**src/rtl/controle_pisca_7seg_pkg.sv**
```systemverilog
// rtl/controle_pisca_7seg_pkg.sv - segment constants and blink FSM encoding
package controle_pisca_7seg_pkg;

  // Active-low segments, bit 6 = g ... bit 0 = a
  localparam logic [6:0] SEG_0 = 7'b1000000;
  localparam logic [6:0] SEG_1 = 7'b1111001;
  localparam logic [6:0] SEG_2 = 7'b0100100;
  localparam logic [6:0] SEG_3 = 7'b0110000;
  localparam logic [6:0] SEG_4 = 7'b0011001;
  localparam logic [6:0] SEG_5 = 7'b0010010;
  localparam logic [6:0] SEG_6 = 7'b0000010;
  localparam logic [6:0] SEG_7 = 7'b1111000;
  localparam logic [6:0] SEG_8 = 7'b0000000;
  localparam logic [6:0] SEG_9 = 7'b0010000;
  localparam logic [6:0] SEG_A = 7'b0001000;
  localparam logic [6:0] SEG_B = 7'b0000011;
  localparam logic [6:0] SEG_C = 7'b1000110;
  localparam logic [6:0] SEG_D = 7'b0100001;
  localparam logic [6:0] SEG_E = 7'b0000110;
  localparam logic [6:0] SEG_F = 7'b0001110;
  localparam logic [6:0] SEG_APAGADO = 7'b1111111;

  typedef enum logic [1:0] {
    ST_IDLE    = 2'd0,
    ST_APAGADO = 2'd1,
    ST_ACESO   = 2'd2
  } estado_t;

endpackage

```
**src/rtl/controle_pisca_7seg_decodificador.sv**
```systemverilog
// rtl/controle_pisca_7seg_decodificador.sv - combinational hex to seven-segment decoder
module decodificador_7seg
  import controle_pisca_7seg_pkg::*;
(
  input  logic [3:0] i_digito,
  output logic [6:0] o_seg
);

  always_comb begin
    o_seg = SEG_APAGADO;
    case (i_digito)
      4'h0: o_seg = SEG_0;
      4'h1: o_seg = SEG_1;
      4'h2: o_seg = SEG_2;
      4'h3: o_seg = SEG_3;
      4'h4: o_seg = SEG_4;
      4'h5: o_seg = SEG_5;
      4'h6: o_seg = SEG_6;
      4'h7: o_seg = SEG_7;
      4'h8: o_seg = SEG_8;
      4'h9: o_seg = SEG_9;
      4'hA: o_seg = SEG_A;
      4'hB: o_seg = SEG_B;
      4'hC: o_seg = SEG_C;
      4'hD: o_seg = SEG_D;
      4'hE: o_seg = SEG_E;
      4'hF: o_seg = SEG_F;
      default: o_seg = SEG_APAGADO;
    endcase
  end

endmodule

```
**src/rtl/controle_pisca_7seg.sv**
```systemverilog
// rtl/controle_pisca_7seg.sv - digit latch and blink sequencer driving the 7-segment 2:1 mux
module controle_pisca_7seg
  import controle_pisca_7seg_pkg::*;
#(
  parameter int P_DIV    = 25_000_000,
  parameter int P_NPISCA = 3
)(
  input  logic       clk,
  input  logic       rst,
  input  logic       load,
  input  logic [3:0] dado,
  input  logic       pisca_req,
  input  logic       pisca_stop,
  output logic [6:0] seg_dado,
  output logic [6:0] seg_apagado,
  output logic       sel,
  output logic       ocupado
);

  localparam int W_FASE  = (P_DIV > 1) ? $clog2(P_DIV) : 1;
  localparam int W_PISCA = (P_NPISCA > 0) ? $clog2(P_NPISCA + 1) : 1;
  localparam logic [W_FASE-1:0]  L_FASE_FIM  = W_FASE'(P_DIV - 1);
  localparam logic [W_PISCA-1:0] L_PISCA_FIM = (P_NPISCA > 0) ? W_PISCA'(P_NPISCA - 1) : '0;

  estado_t             r_estado;
  logic [W_FASE-1:0]   r_fase;
  logic [W_PISCA-1:0]  r_pisca;
  logic [3:0]          r_digito;
  logic [6:0]          w_seg;

  decodificador_7seg u_decod (
    .i_digito (r_digito),
    .o_seg    (w_seg)
  );

  assign seg_apagado = SEG_APAGADO;

  always_ff @(posedge clk or posedge rst) begin
    if (rst) begin
      r_digito <= 4'h0;
      seg_dado <= SEG_0;
    end else begin
      if (load) r_digito <= dado;
      seg_dado <= w_seg;
    end
  end

  // In continuous mode the blink counter is held at 0 so it can never wrap into termination
  always_ff @(posedge clk or posedge rst) begin
    if (rst) begin
      r_estado <= ST_IDLE;
      r_fase   <= '0;
      r_pisca  <= '0;
      sel      <= 1'b0;
      ocupado  <= 1'b0;
    end else if (pisca_stop) begin
      r_estado <= ST_IDLE;
      r_fase   <= '0;
      r_pisca  <= '0;
      sel      <= 1'b0;
      ocupado  <= 1'b0;
    end else begin
      case (r_estado)
        ST_IDLE: begin
          if (pisca_req) begin
            r_estado <= ST_APAGADO;
            r_fase   <= '0;
            r_pisca  <= '0;
            sel      <= 1'b1;
            ocupado  <= 1'b1;
          end
        end
        ST_APAGADO: begin
          if (r_fase == L_FASE_FIM) begin
            r_fase   <= '0;
            r_estado <= ST_ACESO;
            sel      <= 1'b0;
          end else begin
            r_fase <= r_fase + 1'b1;
          end
        end
        ST_ACESO: begin
          if (r_fase == L_FASE_FIM) begin
            r_fase <= '0;
            if (P_NPISCA != 0 && r_pisca == L_PISCA_FIM) begin
              r_estado <= ST_IDLE;
              r_pisca  <= '0;
              ocupado  <= 1'b0;
            end else begin
              r_estado <= ST_APAGADO;
              sel      <= 1'b1;
              if (P_NPISCA != 0) r_pisca <= r_pisca + 1'b1;
            end
          end else begin
            r_fase <= r_fase + 1'b1;
          end
        end
        default: begin
          r_estado <= ST_IDLE;
          r_fase   <= '0;
          r_pisca  <= '0;
          sel      <= 1'b0;
          ocupado  <= 1'b0;
        end
      endcase
    end
  end

endmodule

```
**config.mk**
```make
export PLATFORM = ihp-sg13g2
export DESIGN_NAME = controle_pisca_7seg
export DESIGN_NICKNAME = d
export VERILOG_FILES = /design/src/rtl/controle_pisca_7seg_pkg.sv /design/src/rtl/controle_pisca_7seg_decodificador.sv /design/src/rtl/controle_pisca_7seg.sv
export SDC_FILE = /design/constraint.sdc
export NUM_CORES = 1
export LEC_CHECK = 0
export CAP_MARGIN = 30
export CORE_UTILIZATION = 56
export DETAILED_ROUTE_END_ITERATION = 16
export DONT_BUFFER_PORTS = 1
export PLACE_DENSITY = 0.78
export SETUP_SLACK_MARGIN = 0.1
export SLEW_MARGIN = 40
export SYNTH_ARGS = -nofsm -noshare
export SYNTH_HDL_FRONTEND = slang
export SYNTH_SLANG_ARGS = --single-unit
```
**constraint.sdc**
```tcl
create_clock -name clk -period 1.3 [get_ports clk]
set_input_delay 0.26 -clock clk [delete_from_list [all_inputs] [get_ports clk]]
set_output_delay 0.26 -clock clk [all_outputs]
set_load 0.05 [all_outputs]
```
==> key figures, run 1 <==
Worst setup path
  – Type of the worst setup path: flop to flop
  – Ordered cell list for the critical path: nand4_1 > buf_2 > buf_4 > nor2_2 > nand4_1 > buf_4 > buf_2 > nor4_2 > a21o_1
  – Kind of end point of the critical path: flop
  – Combined buffer and inverter count along the critical path: 4
  – Critical R2R Capture: r_pisca[1]$_DFFE_PP0P_
  – Worst R2R Setup Slack: 0.07 ns
  – Startpoint Class: flop
  – Critical Path Slowest Stage Cell: sg13g2_dfrbpq_2
  – Data required, critical path: 1.41 ns
  – Worst flop-to-flop path startpoint: r_fase[2]$_DFFE_PP0P_
  – Kind of cell adding the most delay to the critical path: simple AND/OR/NAND/NOR gates
  – Maximum fanout along the worst path: 6
  – Depth of the critical timing path with buffers and inverters included: 9
  – Arrival time of the worst setup path: 1.34 ns
  – Worst r2r path cells: 9
  – Peak per-stage delay on the critical path: 0.20 ns

Clock network
  – Root buffer selected by CTS: sg13g2_buf_4
  – CTS H-tree lvls: 3
  – CTS tree: done
  – Hold_buf cts: 0
  – Clock Sink Count: 42
  – Clock-pin slew on the worst setup and hold paths: 0.05 ns
  – Cts bufs inserted: 9
  – Clock Tree Buf Depth: 2
  – Clock latency on the worst-skew pair: 0.22 ns

Global routing
  – Total gr overflow: 0
  – Pin count of the biggest net entering global routing: 10
  – Combined global-route utilization of all metal layers: 6.71%
  – Number of global-route vias before repair: 1,730
  – First-pass GRT wire length: 10,600 µm
  – Number of antenna violations at the first check in global routing: 0

Min path
  – Hold wc startpoint: pisca_stop
  – Hold path cells: 1
  – Terminating pin of the worst hold path: ocupado$_DFFE_PP0P_
  – Worst min-delay path category: input port to flop

Floorplanning
  – Effective utilization at floorplan: 57.6%
  – Core footprint: 6990 µm²
  – Die span in x: 120 µm
  – Ports: 25
  – Count of standard-cell rows: 22
  – Total die area: 14,300 µm²
  – Y dimension of the die: 120 µm
  – Tapcells inserted: 0

Final layout
  – Antenna diode instance count: 0
  – Area of the multi-input gates: 1870 µm²
  – NumNets Final: 314
  – Layout Area Growth over Synthesis: 15.9%
  – Count of placed standard cells in the final layout, fillers left out: 309
  – Fraction of final layout cells sized beyond drive strength 1: 16.5%
  – Number of fill cells in the layout: 351
  – Register area: 2070 µm²

Synthesis
  – Synthesized instance count: 251
  – Number of warnings printed during yosys synthesis: 1
  – Avg Cell Area, Syn: 16.0 µm²
  – Area of the mapped netlist: 4020 µm²
  – Sequential-to-total area share from yosys stat: 51.2%
  – Distinct cell type count after synthesis: 30
  – Count of state elements after synthesis: 42

Placement
  – Dpl cells: 272
  – Port Buffers: 0
  – Setup slack at placement: 0.0197 ns
  – Half-perimeter wire length of the detailed placement result: 4790 µm
  – Gpl congestion: 0.486

Status
  – Outcome: finished, final reports clean

Route
  – Top layer used by detailed routing: Metal5
  – Number of vias per cell after detailed routing: 5.97
  – Count of antenna-violating nets left after detailed routing: 0
  – Via count: 1,844
  – First-pass detailed-route iteration total: 4
  – Metal2 Routed Length: 3880 µm
  – Number of DRC markers after the initial detailed-route iteration: 133
  – Routed WL per cell: 21.8 µm
  – Final Routed Wirelength: 6750 µm
  – DRC violation count after routing: 0
  – Routed Metal3 length: 2530 µm
  – Total length of routed Metal4 wires: 324 µm

STA
  – Number of max-fanout violations in the final report: 0
  – Actual slew at the worst max-slew pin: 0.254 ns
  – Total count of max-transition violations in the final report: 0
  – Worst Setup Slack, final: 0.0678 ns
  – Final number of setup-violating endpoints: 0
  – Relative slew slack: 89.9%
  – Shortest period the worst path allows: 1.23 ns
  – Total count of hold-check failures in the final report: 0
  – Fmax: 0.812 GHz
  – Fin crit share: 94.8%
  – Setup TNS: 0 ns
  – Smallest hold slack: 0.0826 ns
  – Clk_skew: 0.00517 ns
  – RSZ-0062 raised after global routing: true

Flow run
  – Maxcap violations: 0

Pwr
  – Max IR drop VDD: 4.90 mV
  – Leak pwr: 0.166 µW
  – Overall Power: 2620 µW
  – Ratio of total power to cell area: 563 nW/µm²
metal layers:
metal | GRT usage [%] | vias up
Metal5 | 0 | -
Metal4 | 0.234 | 2
Metal3 | 8.97 | 52
Metal2 | 18.9 | 798
Metal1 | - | 992
power by group:
part | switching [µW] | total, µW | internal [µW]
Clock | 298 | 567 | 268
Combinational | 116 | 174 | 58.2
Sequential | 78.0 | 1880 | 1800
cell usage in the layout, fill, tap and decap left out, types with 9 or more instances in the layout:
cell type        synthesis  layout
sg13g2_nand2b_1          9       9
sg13g2_dfrbpq_1         42      35
sg13g2_nor2_1           29      28
sg13g2_inv_1            11      17
sg13g2_buf_4             1      11
sg13g2_buf_1            15      34
sg13g2_a21oi_1          12      11
sg13g2_xor2_1           16      16
sg13g2_nand3_1          13      13
sg13g2_nand4_1          12      12
sg13g2_o21ai_1          25      25
sg13g2_nand2_1          26      23
sg13g2_buf_2             0      16
flip-flops by register name, summed over array words and instances, names as in the netlist:
register / count
r_pisca: 2
seg_dado: 7
r_fase: 25
ocupado: 1
r_estado: 2
sel: 1
r_digito: 4
worst reg2reg max path, stage by stage, from the launching register on:
cell,delay [ns]
sg13g2_dfrbpq_2,0.20
sg13g2_nand4_1,0.11
sg13g2_buf_2,0.12
sg13g2_buf_4,0.08
sg13g2_nor2_2,0.05
sg13g2_nand4_1,0.12
sg13g2_buf_4,0.11
sg13g2_buf_2,0.09
sg13g2_nor4_2,0.13
sg13g2_a21o_1,0.10
cell usage after synthesis:
cell | number | share of area, %
sg13g2_buf_4 | 1 | 0.36
sg13g2_a21oi_1 | 12 | 2.7
sg13g2_xnor2_1 | 2 | 0.72
sg13g2_nor2_1 | 29 | 5.2
sg13g2_nor3_2 | 1 | 0.41
sg13g2_and2_1 | 2 | 0.45
sg13g2_o21ai_1 | 25 | 5.6
sg13g2_and3_1 | 2 | 0.63
sg13g2_nand4_1 | 12 | 3.2
sg13g2_a22oi_1 | 1 | 0.27
sg13g2_or2_1 | 4 | 0.90
sg13g2_a21oi_2 | 1 | 0.36
sg13g2_dfrbpq_1 | 42 | 51
sg13g2_nand3_1 | 13 | 2.9
sg13g2_nand3b_1 | 1 | 0.32
sg13g2_tiehi | 1 | 0.18
sg13g2_nor2b_1 | 3 | 0.68
sg13g2_a221oi_1 | 1 | 0.36
sg13g2_xor2_1 | 16 | 5.8
sg13g2_a21o_1 | 5 | 1.6
sg13g2_nor3_1 | 3 | 0.68
sg13g2_nor4_1 | 7 | 1.9
sg13g2_nor4_2 | 1 | 0.54
sg13g2_and4_1 | 1 | 0.36
sg13g2_nand2_1 | 26 | 4.7
sg13g2_nand2b_1 | 9 | 2.0
sg13g2_or3_1 | 1 | 0.32
sg13g2_mux2_1 | 3 | 1.4
sg13g2_inv_1 | 11 | 1.5
sg13g2_buf_1 | 15 | 2.7
layout make-up:
class                           instances  area share, %
Sequential cell                        42           44.4
Multi-Input combinational cell        181           40.1
Timing Repair Buffer                   53           9.54
Clock buffer                            9           2.80
Inverter                               11           1.29
Tie cell                                7           1.09
Clock inverter                          6          0.701
cells by family (layout without fill, tap and decap cells):
kind of cell	count (synthesis)	in the layout	share of synthesized area, %
flip-flops	42	42	51.2
AND/OR/NAND/NOR	115	115	25.3
AO/OA/AOI/OAI	45	45	10.9
other	1	7	0.181
XOR/XNOR	18	18	6.50
buffers and inverters	27	79	4.56
multiplexers	3	3	1.35
metrics by stage:
step | cell area (µm²) | util (%)
6_report | 4660 | 66.7
5_1_grt | 4660 | 66.7
4_1_cts | 4490 | 64.2
3_5_place_dp | 4230 | 60.6
3_3_place_gp | 4230 | 60.6
2_1_floorplan | 4110 | -
worst max path at each step:
stage	slack, ns	end	start
2_1_floorplan	0.07	r_fase[22]$_DFFE_PP0P_	r_fase[0]$_DFFE_PP0P_
3_3_place_gp	0.04	r_pisca[1]$_DFFE_PP0P_	r_fase[10]$_DFFE_PP0P_
3_5_place_dp	0.02	r_pisca[1]$_DFFE_PP0P_	r_fase[10]$_DFFE_PP0P_
4_1_cts	0.09	r_pisca[1]$_DFFE_PP0P_	r_fase[2]$_DFFE_PP0P_
5_1_grt	-0.02	r_fase[17]$_DFFE_PP0P_	r_fase[2]$_DFFE_PP0P_
6_report	0.07	r_pisca[1]$_DFFE_PP0P_	r_fase[2]$_DFFE_PP0P_
repair_timing:
item / 4_1_cts / 5_1_grt
endpoints found under the setup margin: 16 / 27
gates cloned: 0 / 0
gates resized for setup: 10 / 18
pin swaps: 3 / 14
setup buffers: 6 / 16
(Power assumes the default switching activity.)
==> inputs of run 2 (changes only) <==
Settings changed: CORE_UTILIZATION 56 to 57, CTS_BUF_LIST set to sg13g2_buf_4, GPL_ROUTABILITY_DRIVEN set to 0, PLACE_DENSITY 0.78 to 0.83.
==> run 2 against run 1 <==
  * Routed wire length is 2.9% lower
  * Cell area is 0.43% lower
  * Sequential power hardly changed
  * Hold slack worse by 0.0052 ns
  * Largest power group unchanged
  * Count of clock-buffer cells in the layout stayed put
  * Final cell count is 0.97% lower
  * Power is 0.39% higher
  * Sequential share of layout area is 0.23 points higher
  * Clock power is 0.7% higher
  * Die area is 1.2% lower
==> key figures, run 2 (same netlist as run 1, synthesis figures left out) <==
Floorplanning
  – Die span in x: 119 µm (-0.63%)
  – Ports: 25 (unchanged)
  – Count of standard-cell rows: 21 (-4.5%)
  – Y dimension of the die: 119 µm (-0.63%)
  – Core footprint: 6630 µm² (-5.1%)
  – Tapcells inserted: 0 (unchanged)
  – Effective utilization at floorplan: 60.6% (+3.1 points)
  – Total die area: 14,200 µm² (-1.2%)

Pwr
  – Clock power share: 21.7% (about the same)
  – Ratio of total power to cell area: 567 nW/µm² (+0.82%)
  – Net switching power figure: 496 µW (+0.74%)
  – Portion of total power attributed to sequential cells: 71.5% (-0.2 points)
  – Leak pwr: 0.149 µW (-10%)
  – Combinational group share of total power: 6.8% (+0.2 points)
  – Internal portion of total power: 2140 µW (+0.30%)
  – Max IR drop VDD: 13.6 mV (+180%)
  – Net switching share of the total power: 18.8% (+0.066 points)

Route
  – First-pass detailed-route iteration total: 4 (unchanged)
  – Count of antenna-violating nets left after detailed routing: 0 (unchanged)
  – Via count: 1,869 (+1.4%)
  – Number of vias per cell after detailed routing: 6.11 (+2.3%)
  – Final Routed Wirelength: 6550 µm (-2.9%)
  – DRC violation count after routing: 0 (unchanged)
  – Routed WL per cell: 21.4 µm (-2.0%)
  – Number of DRC markers after the initial detailed-route iteration: 96 (-28%)

Worst setup path
  – Peak per-stage delay on the critical path: 0.20 ns (about the same)
  – Kind of cell adding the most delay to the critical path: simple AND/OR/NAND/NOR gates
  – Critical Path Slowest Stage Cell: sg13g2_nand4_1
  – Kind of end point of the critical path: flop
  – Type of the worst setup path: flop to flop
  – Combined buffer and inverter count along the critical path: 2 (-2)
  – Ordered cell list for the critical path: buf_1 > nand4_1 > nor4_1 > buf_2 > nand4_1 > xor2_1 > nor2_1
  – Data required, critical path: 1.41 ns (about the same)
  – Critical path's most frequent cell: sg13g2_nand4_1
  – Maximum fanout along the worst path: 5 (-1)
  – Worst R2R Setup Slack: 0.04 ns (-0.03 ns)
  – Arrival time of the worst setup path: 1.37 ns (+0.03 ns)
  – Startpoint Class: flop

STA
  – Shortest period the worst path allows: 1.26 ns (+0.0304 ns)
  – Relative slew slack: 89.9% (about the same)
  – Number of max-fanout violations in the final report: 0 (unchanged)
  – Actual slew at the worst max-slew pin: 0.254 ns (+0.000117 ns)
  – Total count of max-transition violations in the final report: 0 (unchanged)
  – Total count of hold-check failures in the final report: 0 (unchanged)
  – Fmax: 0.792 GHz (-2.4%)
  – Clk_skew: 0.00498 ns (-0.000189 ns)
  – Smallest hold slack: 0.0774 ns (-0.00523 ns)
  – Setup TNS: 0 ns (unchanged)
  – Fin crit share: 97.1% (+2.3 points)
  – RSZ-0062 raised after global routing: true
  – Final number of setup-violating endpoints: 0 (unchanged)
  – Worst Setup Slack, final: 0.0374 ns (-0.0304 ns)

Global routing
  – Number of antenna violations at the first check in global routing: 0 (unchanged)
  – Pin count of the biggest net entering global routing: 10 (unchanged)
  – Number of global-route vias before repair: 1,757 (+1.6%)
  – Combined global-route utilization of all metal layers: 6.25% (-0.47 points)
  – Total gr overflow: 0 (unchanged)
  – First-pass GRT wire length: 10,100 µm (-5.1%)

Placement
  – Setup slack at placement: 0.0709 ns (+0.0512 ns)
  – Port Buffers: 0 (unchanged)
  – Half-perimeter wire length of the detailed placement result: 4470 µm (-6.8%)

Clock network
  – CTS H-tree lvls: 3 (unchanged)
  – Clock-pin slew on the worst setup and hold paths: 0.05 ns (about the same)
  – Hold_buf cts: 0 (unchanged)
  – Clock Tree Buf Depth: 2 (unchanged)
  – Clock latency on the worst-skew pair: 0.23 ns (about the same)
  – Clock Sink Count: 42 (unchanged)
  – Cts bufs inserted: 9 (unchanged)
  – Root buffer selected by CTS: sg13g2_buf_4
  – CTS tree: done

Final layout
  – NumNets Final: 310 (-1.3%)
  – Number of fill cells in the layout: 304 (-13%)
  – Flip-flop count of the largest register after layout: 25 (unchanged)
  – Fraction of final layout cells sized beyond drive strength 1: 14.7% (-1.8 points)
  – Area of the multi-input gates: 1860 µm² (-0.68%)
  – Most frequent standard cell in the layout excluding fill and tap cells: sg13g2_buf_1
  – Register name with the most flops: r_fase
  – Register area: 2070 µm² (about the same)
  – Leading cell types in the layout, fill and taps excluded: sg13g2_buf_1, sg13g2_dfrbpq_1, sg13g2_nor2_1, sg13g2_nand2_1, sg13g2_o21ai_1
  – Antenna diode instance count: 0 (unchanged)
  – Registers with the highest flip-flop counts: r_fase (25), seg_dado (7), r_digito (4)
  – Layout Area Growth over Synthesis: 15.4%

Status
  – Outcome: finished, final reports clean

Flow run
  – Maxcap violations: 0 (unchanged)

Min path
  – Worst min-delay path category: input port to flop
==> run 2: cell types whose count changed in the layout (fill, tap and decap cells not counted), sizes merged <==
| cell | before | now |
|---|---|---|
| inv | 17 | 18 |
| buf | 62 | 58 |
==> run 2: path summary, 6_finish.rpt <==
check / startpoint / to / cells past startpoint
max in group asynchronous: rst / seg_dado[2]$_DFF_PP0_ / 3
setup reg to reg: r_fase[15]$_DFFE_PP0P_ / r_fase[22]$_DFFE_PP0P_ / 7
min in group asynchronous: rst / r_fase[0]$_DFFE_PP0P_ / 1
hold reg to reg: r_fase[2]$_DFFE_PP0P_ / r_fase[2]$_DFFE_PP0P_ / 1
hold / removal: pisca_stop / r_fase[0]$_DFFE_PP0P_ / 1
setup / recovery: r_fase[15]$_DFFE_PP0P_ / r_fase[22]$_DFFE_PP0P_ / 7
==> run 2: cell type report <==
type / instances / share of cell area (%)
tie cells: 7 / 1.10
inverters: 11 / 1.29
flip-flops and latches: 42 / 44.7
clock inverters: 7 / 0.821
multi-input cells: 181 / 40.0
repair buffers: 49 / 9.27
clock buffers: 9 / 2.82
==> run 2: power by group through the flow <==
stage / logic, µW / registers, µW / clock network, µW
after floorplan: 139 / 1890 / 0
after global placement: 166 / 1900 / 0
after detailed placement: 169 / 1900 / 0
after CTS: 170 / 1880 / 585
after global routing: 196 / 1880 / 637
final: 179 / 1880 / 571
==> run 2: repair_timing <==
action | CTS | global route
pin swaps | 2 | 18
endpoints found under the setup margin | 14 | 24
setup buffers | 4 | 17
resized for setup | 6 | 16
==> run 2: worst reg2reg max path, stage delays in order (launching register included) <==
cell and delay (ns):
sg13g2_dfrbpq_1 0.18, sg13g2_buf_1 0.12, sg13g2_nand4_1 0.20, sg13g2_nor4_1 0.20, sg13g2_buf_2 0.15, sg13g2_nand4_1 0.11
sg13g2_xor2_1 0.13, sg13g2_nor2_1 0.06
==> run 2: per-stage QoR <==
| stage | total power (µW) | instance area [µm²] | util, % | instances |
|---|---|---|---|---|
| floorplan | 2030 | 4110 | - | 257 |
| global placement | 2070 | 4230 | 63.9 | 269 |
| detailed placement | 2070 | 4230 | 63.9 | 269 |
| CTS | 2640 | 4460 | 67.3 | 289 |
| global route | 2720 | 4640 | 70.0 | 306 |
| finish | 2630 | 4640 | 70.0 | 306 |
==> run 2: per-layer routing <==
metal,vias up,global-route usage [%],routed length [µm]
Metal3,43,8.77,2590
Metal2,840,17.1,3710
Metal4,0,0.201,248
Metal5,-,0,0
Metal1,986,-,-
==> inputs of run 3 (changes only) <==
Settings changed: CORE_UTILIZATION 57 to 39, PLACE_DENSITY 0.83 to 0.61, REMOVE_ABC_BUFFERS set to 1.
==> run 3 against run 2 <==
  * Combinational power about the same
  * Via count down 1.6%
  * Clock skew up 0.0015 ns
  * Sequential share of layout area down 2.0 points
  * Clock power down 1%
  * Largest power group unchanged
==> key figures, run 3 (same netlist as run 1, synthesis figures left out) <==
Final layout
  – Fraction of final layout cells sized beyond drive strength 1: 18.6% (+3.9 points)
  – Antenna diode instance count: 0 (unchanged)
  – Layout Area Growth over Synthesis: 20.5%
  – Layout Cell Area excl Fill: 4840 µm² (+4.4%)
  – NumNets Final: 322 (+3.9%)
  – Flip-flop count of the largest register after layout: 25 (unchanged)
  – Registers with the highest flip-flop counts: r_fase (25), seg_dado (7), r_digito (4)
  – Most frequent standard cell in the layout excluding fill and tap cells: sg13g2_buf_1
  – Leading cell types in the layout, fill and taps excluded: sg13g2_buf_1, sg13g2_dfrbpq_1, sg13g2_o21ai_1, sg13g2_nand2_1, sg13g2_nor2_1
  – Number of fill cells in the layout: 564 (+86%)
  – Count of placed standard cells in the final layout, fillers left out: 317 (+3.6%)
  – Register name with the most flops: r_fase

Route
  – Via count: 1,840 (-1.6%)
  – Routed WL per cell: 21.3 µm (-0.60%)
  – Number of DRC markers after the initial detailed-route iteration: 130 (+35%)
  – Final Routed Wirelength: 6750 µm (+3.0%)
  – Count of antenna-violating nets left after detailed routing: 0 (unchanged)
  – First-pass detailed-route iteration total: 4 (unchanged)
  – DRC violation count after routing: 0 (unchanged)
  – Number of vias per cell after detailed routing: 5.80 (-5.0%)

Clock network
  – CTS tree: done
  – CTS H-tree lvls: 3 (unchanged)
  – Clock Tree Buf Depth: 2 (unchanged)
  – Cts bufs inserted: 9 (unchanged)
  – Root buffer selected by CTS: sg13g2_buf_4
  – Clock latency on the worst-skew pair: 0.23 ns (about the same)
  – Clock-pin slew on the worst setup and hold paths: 0.05 ns (about the same)
  – Clock Sink Count: 42 (unchanged)

STA
  – Final number of setup-violating endpoints: 0 (unchanged)
  – Total count of hold-check failures in the final report: 0 (unchanged)
  – Fin crit share: 93.3% (-3.9 points)
  – Actual slew at the worst max-slew pin: 0.263 ns (+0.00867 ns)
  – Fmax: 0.825 GHz (+4.1%)
  – Total count of max-transition violations in the final report: 0 (unchanged)
  – Number of max-fanout violations in the final report: 0 (unchanged)
  – Clk_skew: 0.00648 ns (+0.00151 ns)
  – RSZ-0062 raised after global routing: true
  – Shortest period the worst path allows: 1.21 ns (-0.0501 ns)
  – Smallest hold slack: 0.0799 ns (+0.00248 ns)
  – Relative slew slack: 89.5% (-0.35 points)

Worst setup path
  – Type of the worst setup path: flop to flop
  – Peak per-stage delay on the critical path: 0.19 ns (about the same)
  – Kind of end point of the critical path: flop
  – Maximum fanout along the worst path: 8 (+3)
  – Ordered cell list for the critical path: nand4_1 > buf_2 > nor2_2 > nand4_1 > buf_4 > buf_8 > a21o_1 > a21o_1
  – Critical Path Slowest Stage Cell: sg13g2_dfrbpq_1
  – Data required, critical path: 1.42 ns (about the same)
  – Startpoint Class: flop
  – Arrival time of the worst setup path: 1.33 ns (-0.04 ns)

Min path
  – Worst min-delay path category: input port to flop

Global routing
  – Number of antenna violations at the first check in global routing: 0 (unchanged)
  – First-pass GRT wire length: 10,800 µm (+7.2%)
  – Total gr overflow: 0 (unchanged)
  – Combined global-route utilization of all metal layers: 5.18% (-1.1 points)
  – Pin count of the biggest net entering global routing: 10 (unchanged)
  – Number of global-route vias before repair: 1,801 (+2.5%)

Floorplanning
  – Core footprint: 9910 µm² (+49%)
  – Tapcells inserted: 0 (unchanged)
  – Y dimension of the die: 137 µm (+15%)
  – Count of standard-cell rows: 26 (+24%)
  – Total die area: 18,600 µm² (+32%)
  – Effective utilization at floorplan: 40.6% (-20 points)
  – Die span in x: 137 µm (+15%)
  – Ports: 25 (unchanged)

Pwr
  – Max IR drop VDD: 4.32 mV (-68%)
  – Leak pwr: 0.343 µW (+130%)
  – Overall Power: 2620 µW (-0.28%)
  – Ratio of total power to cell area: 542 nW/µm² (-4.5%)

Status
  – Outcome: finished, final reports clean

Placement
  – Half-perimeter wire length of the detailed placement result: 4780 µm (+7.1%)
  – Port Buffers: 0 (unchanged)
  – Dpl cells: 280 (+4.1%)
  – DP Area: 4250 µm² (+0.34%)

Flow run
  – Maxcap violations: 0 (unchanged)
## run 3: cell types whose count changed in the layout (fill, tap and decap cells not counted), moves of 2 or more
cell	delta
sg13g2_buf_2	+2
sg13g2_dfrbpq_1	+2
sg13g2_nor2_2	+5
sg13g2_buf_1	+4
sg13g2_dfrbpq_2	-2
sg13g2_nand2_2	+3
sg13g2_buf_8	+6
sg13g2_nor2_1	-5
sg13g2_nand2_1	-3
## run 3: routing by layer
metal | global-route usage [%] | wire (µm) | vias up
Metal1 | - | - | 1011
Metal2 | 13.0 | 3620 | 795
Metal3 | 8.15 | 2940 | 34
Metal4 | 0.177 | 190 | 0
Metal5 | 0 | 0 | -
## run 3: area by class of cell
| type | instances | area (µm²) | share of cell area, % |
|---|---|---|---|
| Multi-Input combinational cell | 181 | 1880 | 38.9 |
| Sequential cell | 42 | 2070 | 42.7 |
| Inverter | 11 | 59.9 | 1.24 |
| Clock buffer | 9 | 131 | 2.70 |
| Tie cell | 7 | 50.8 | 1.05 |
| Clock inverter | 6 | 32.7 | 0.674 |
| Timing Repair Buffer | 61 | 619 | 12.8 |
## run 3: worst paths after layout
check / start / endpoint / slack, ns / cells past startpoint
min: pisca_stop / r_fase[0]$_DFFE_PP0P_ / 0.08 / 1
min reg2reg: r_fase[5]$_DFFE_PP0P_ / r_fase[5]$_DFFE_PP0P_ / 0.32 / 1
max reg2reg: r_fase[0]$_DFFE_PP0P_ / r_pisca[0]$_DFFE_PP0P_ / 0.09 / 8
min in group asynchronous: rst / r_pisca[0]$_DFFE_PP0P_ / 0.21 / 1
max in group asynchronous: rst / seg_dado[6]$_DFF_PP1_ / 0.66 / 3
max: r_fase[0]$_DFFE_PP0P_ / r_pisca[0]$_DFFE_PP0P_ / 0.09 / 8
## run 3: worst max-delay path, delay by kind of cell, from the launching register on
family                 cells  cell delay, ns
AND/OR/NAND/NOR            3            0.35
buffers and inverters      3            0.35
flip-flops                 1            0.19
AO/OA/AOI/OAI              2            0.21
## run 3: per-stage QoR
| step | util, % | setup slack, ns | setup TNS, ns |
|---|---|---|---|
| floorplan | - | -0.228 | -4.19 |
| global placement | 42.9 | 0.0116 | 0 |
| detailed placement | 42.9 | 0.0447 | 0 |
| CTS | 45.9 | 0.0841 | 0 |
| global route | 48.9 | -0.00124 | -0.00124 |
| finish | 48.9 | 0.0875 | 0 |
## run 3: power breakdown
part | total (µW) | internal [µW] | switching (µW)
clock network | 565 | 268 | 296
registers | 1880 | 1800 | 77.7
logic | 179 | 61.8 | 118
total | 2620 | 2130 | 491
## run 3: timing repair
action / 4_1_cts / 5_1_grt
gates resized for setup: 16 / 33
endpoints found under the setup margin: 18 / 28
setup buffers: 5 / 17
hold buffers: 0 / 0
pin swaps: 6 / 28
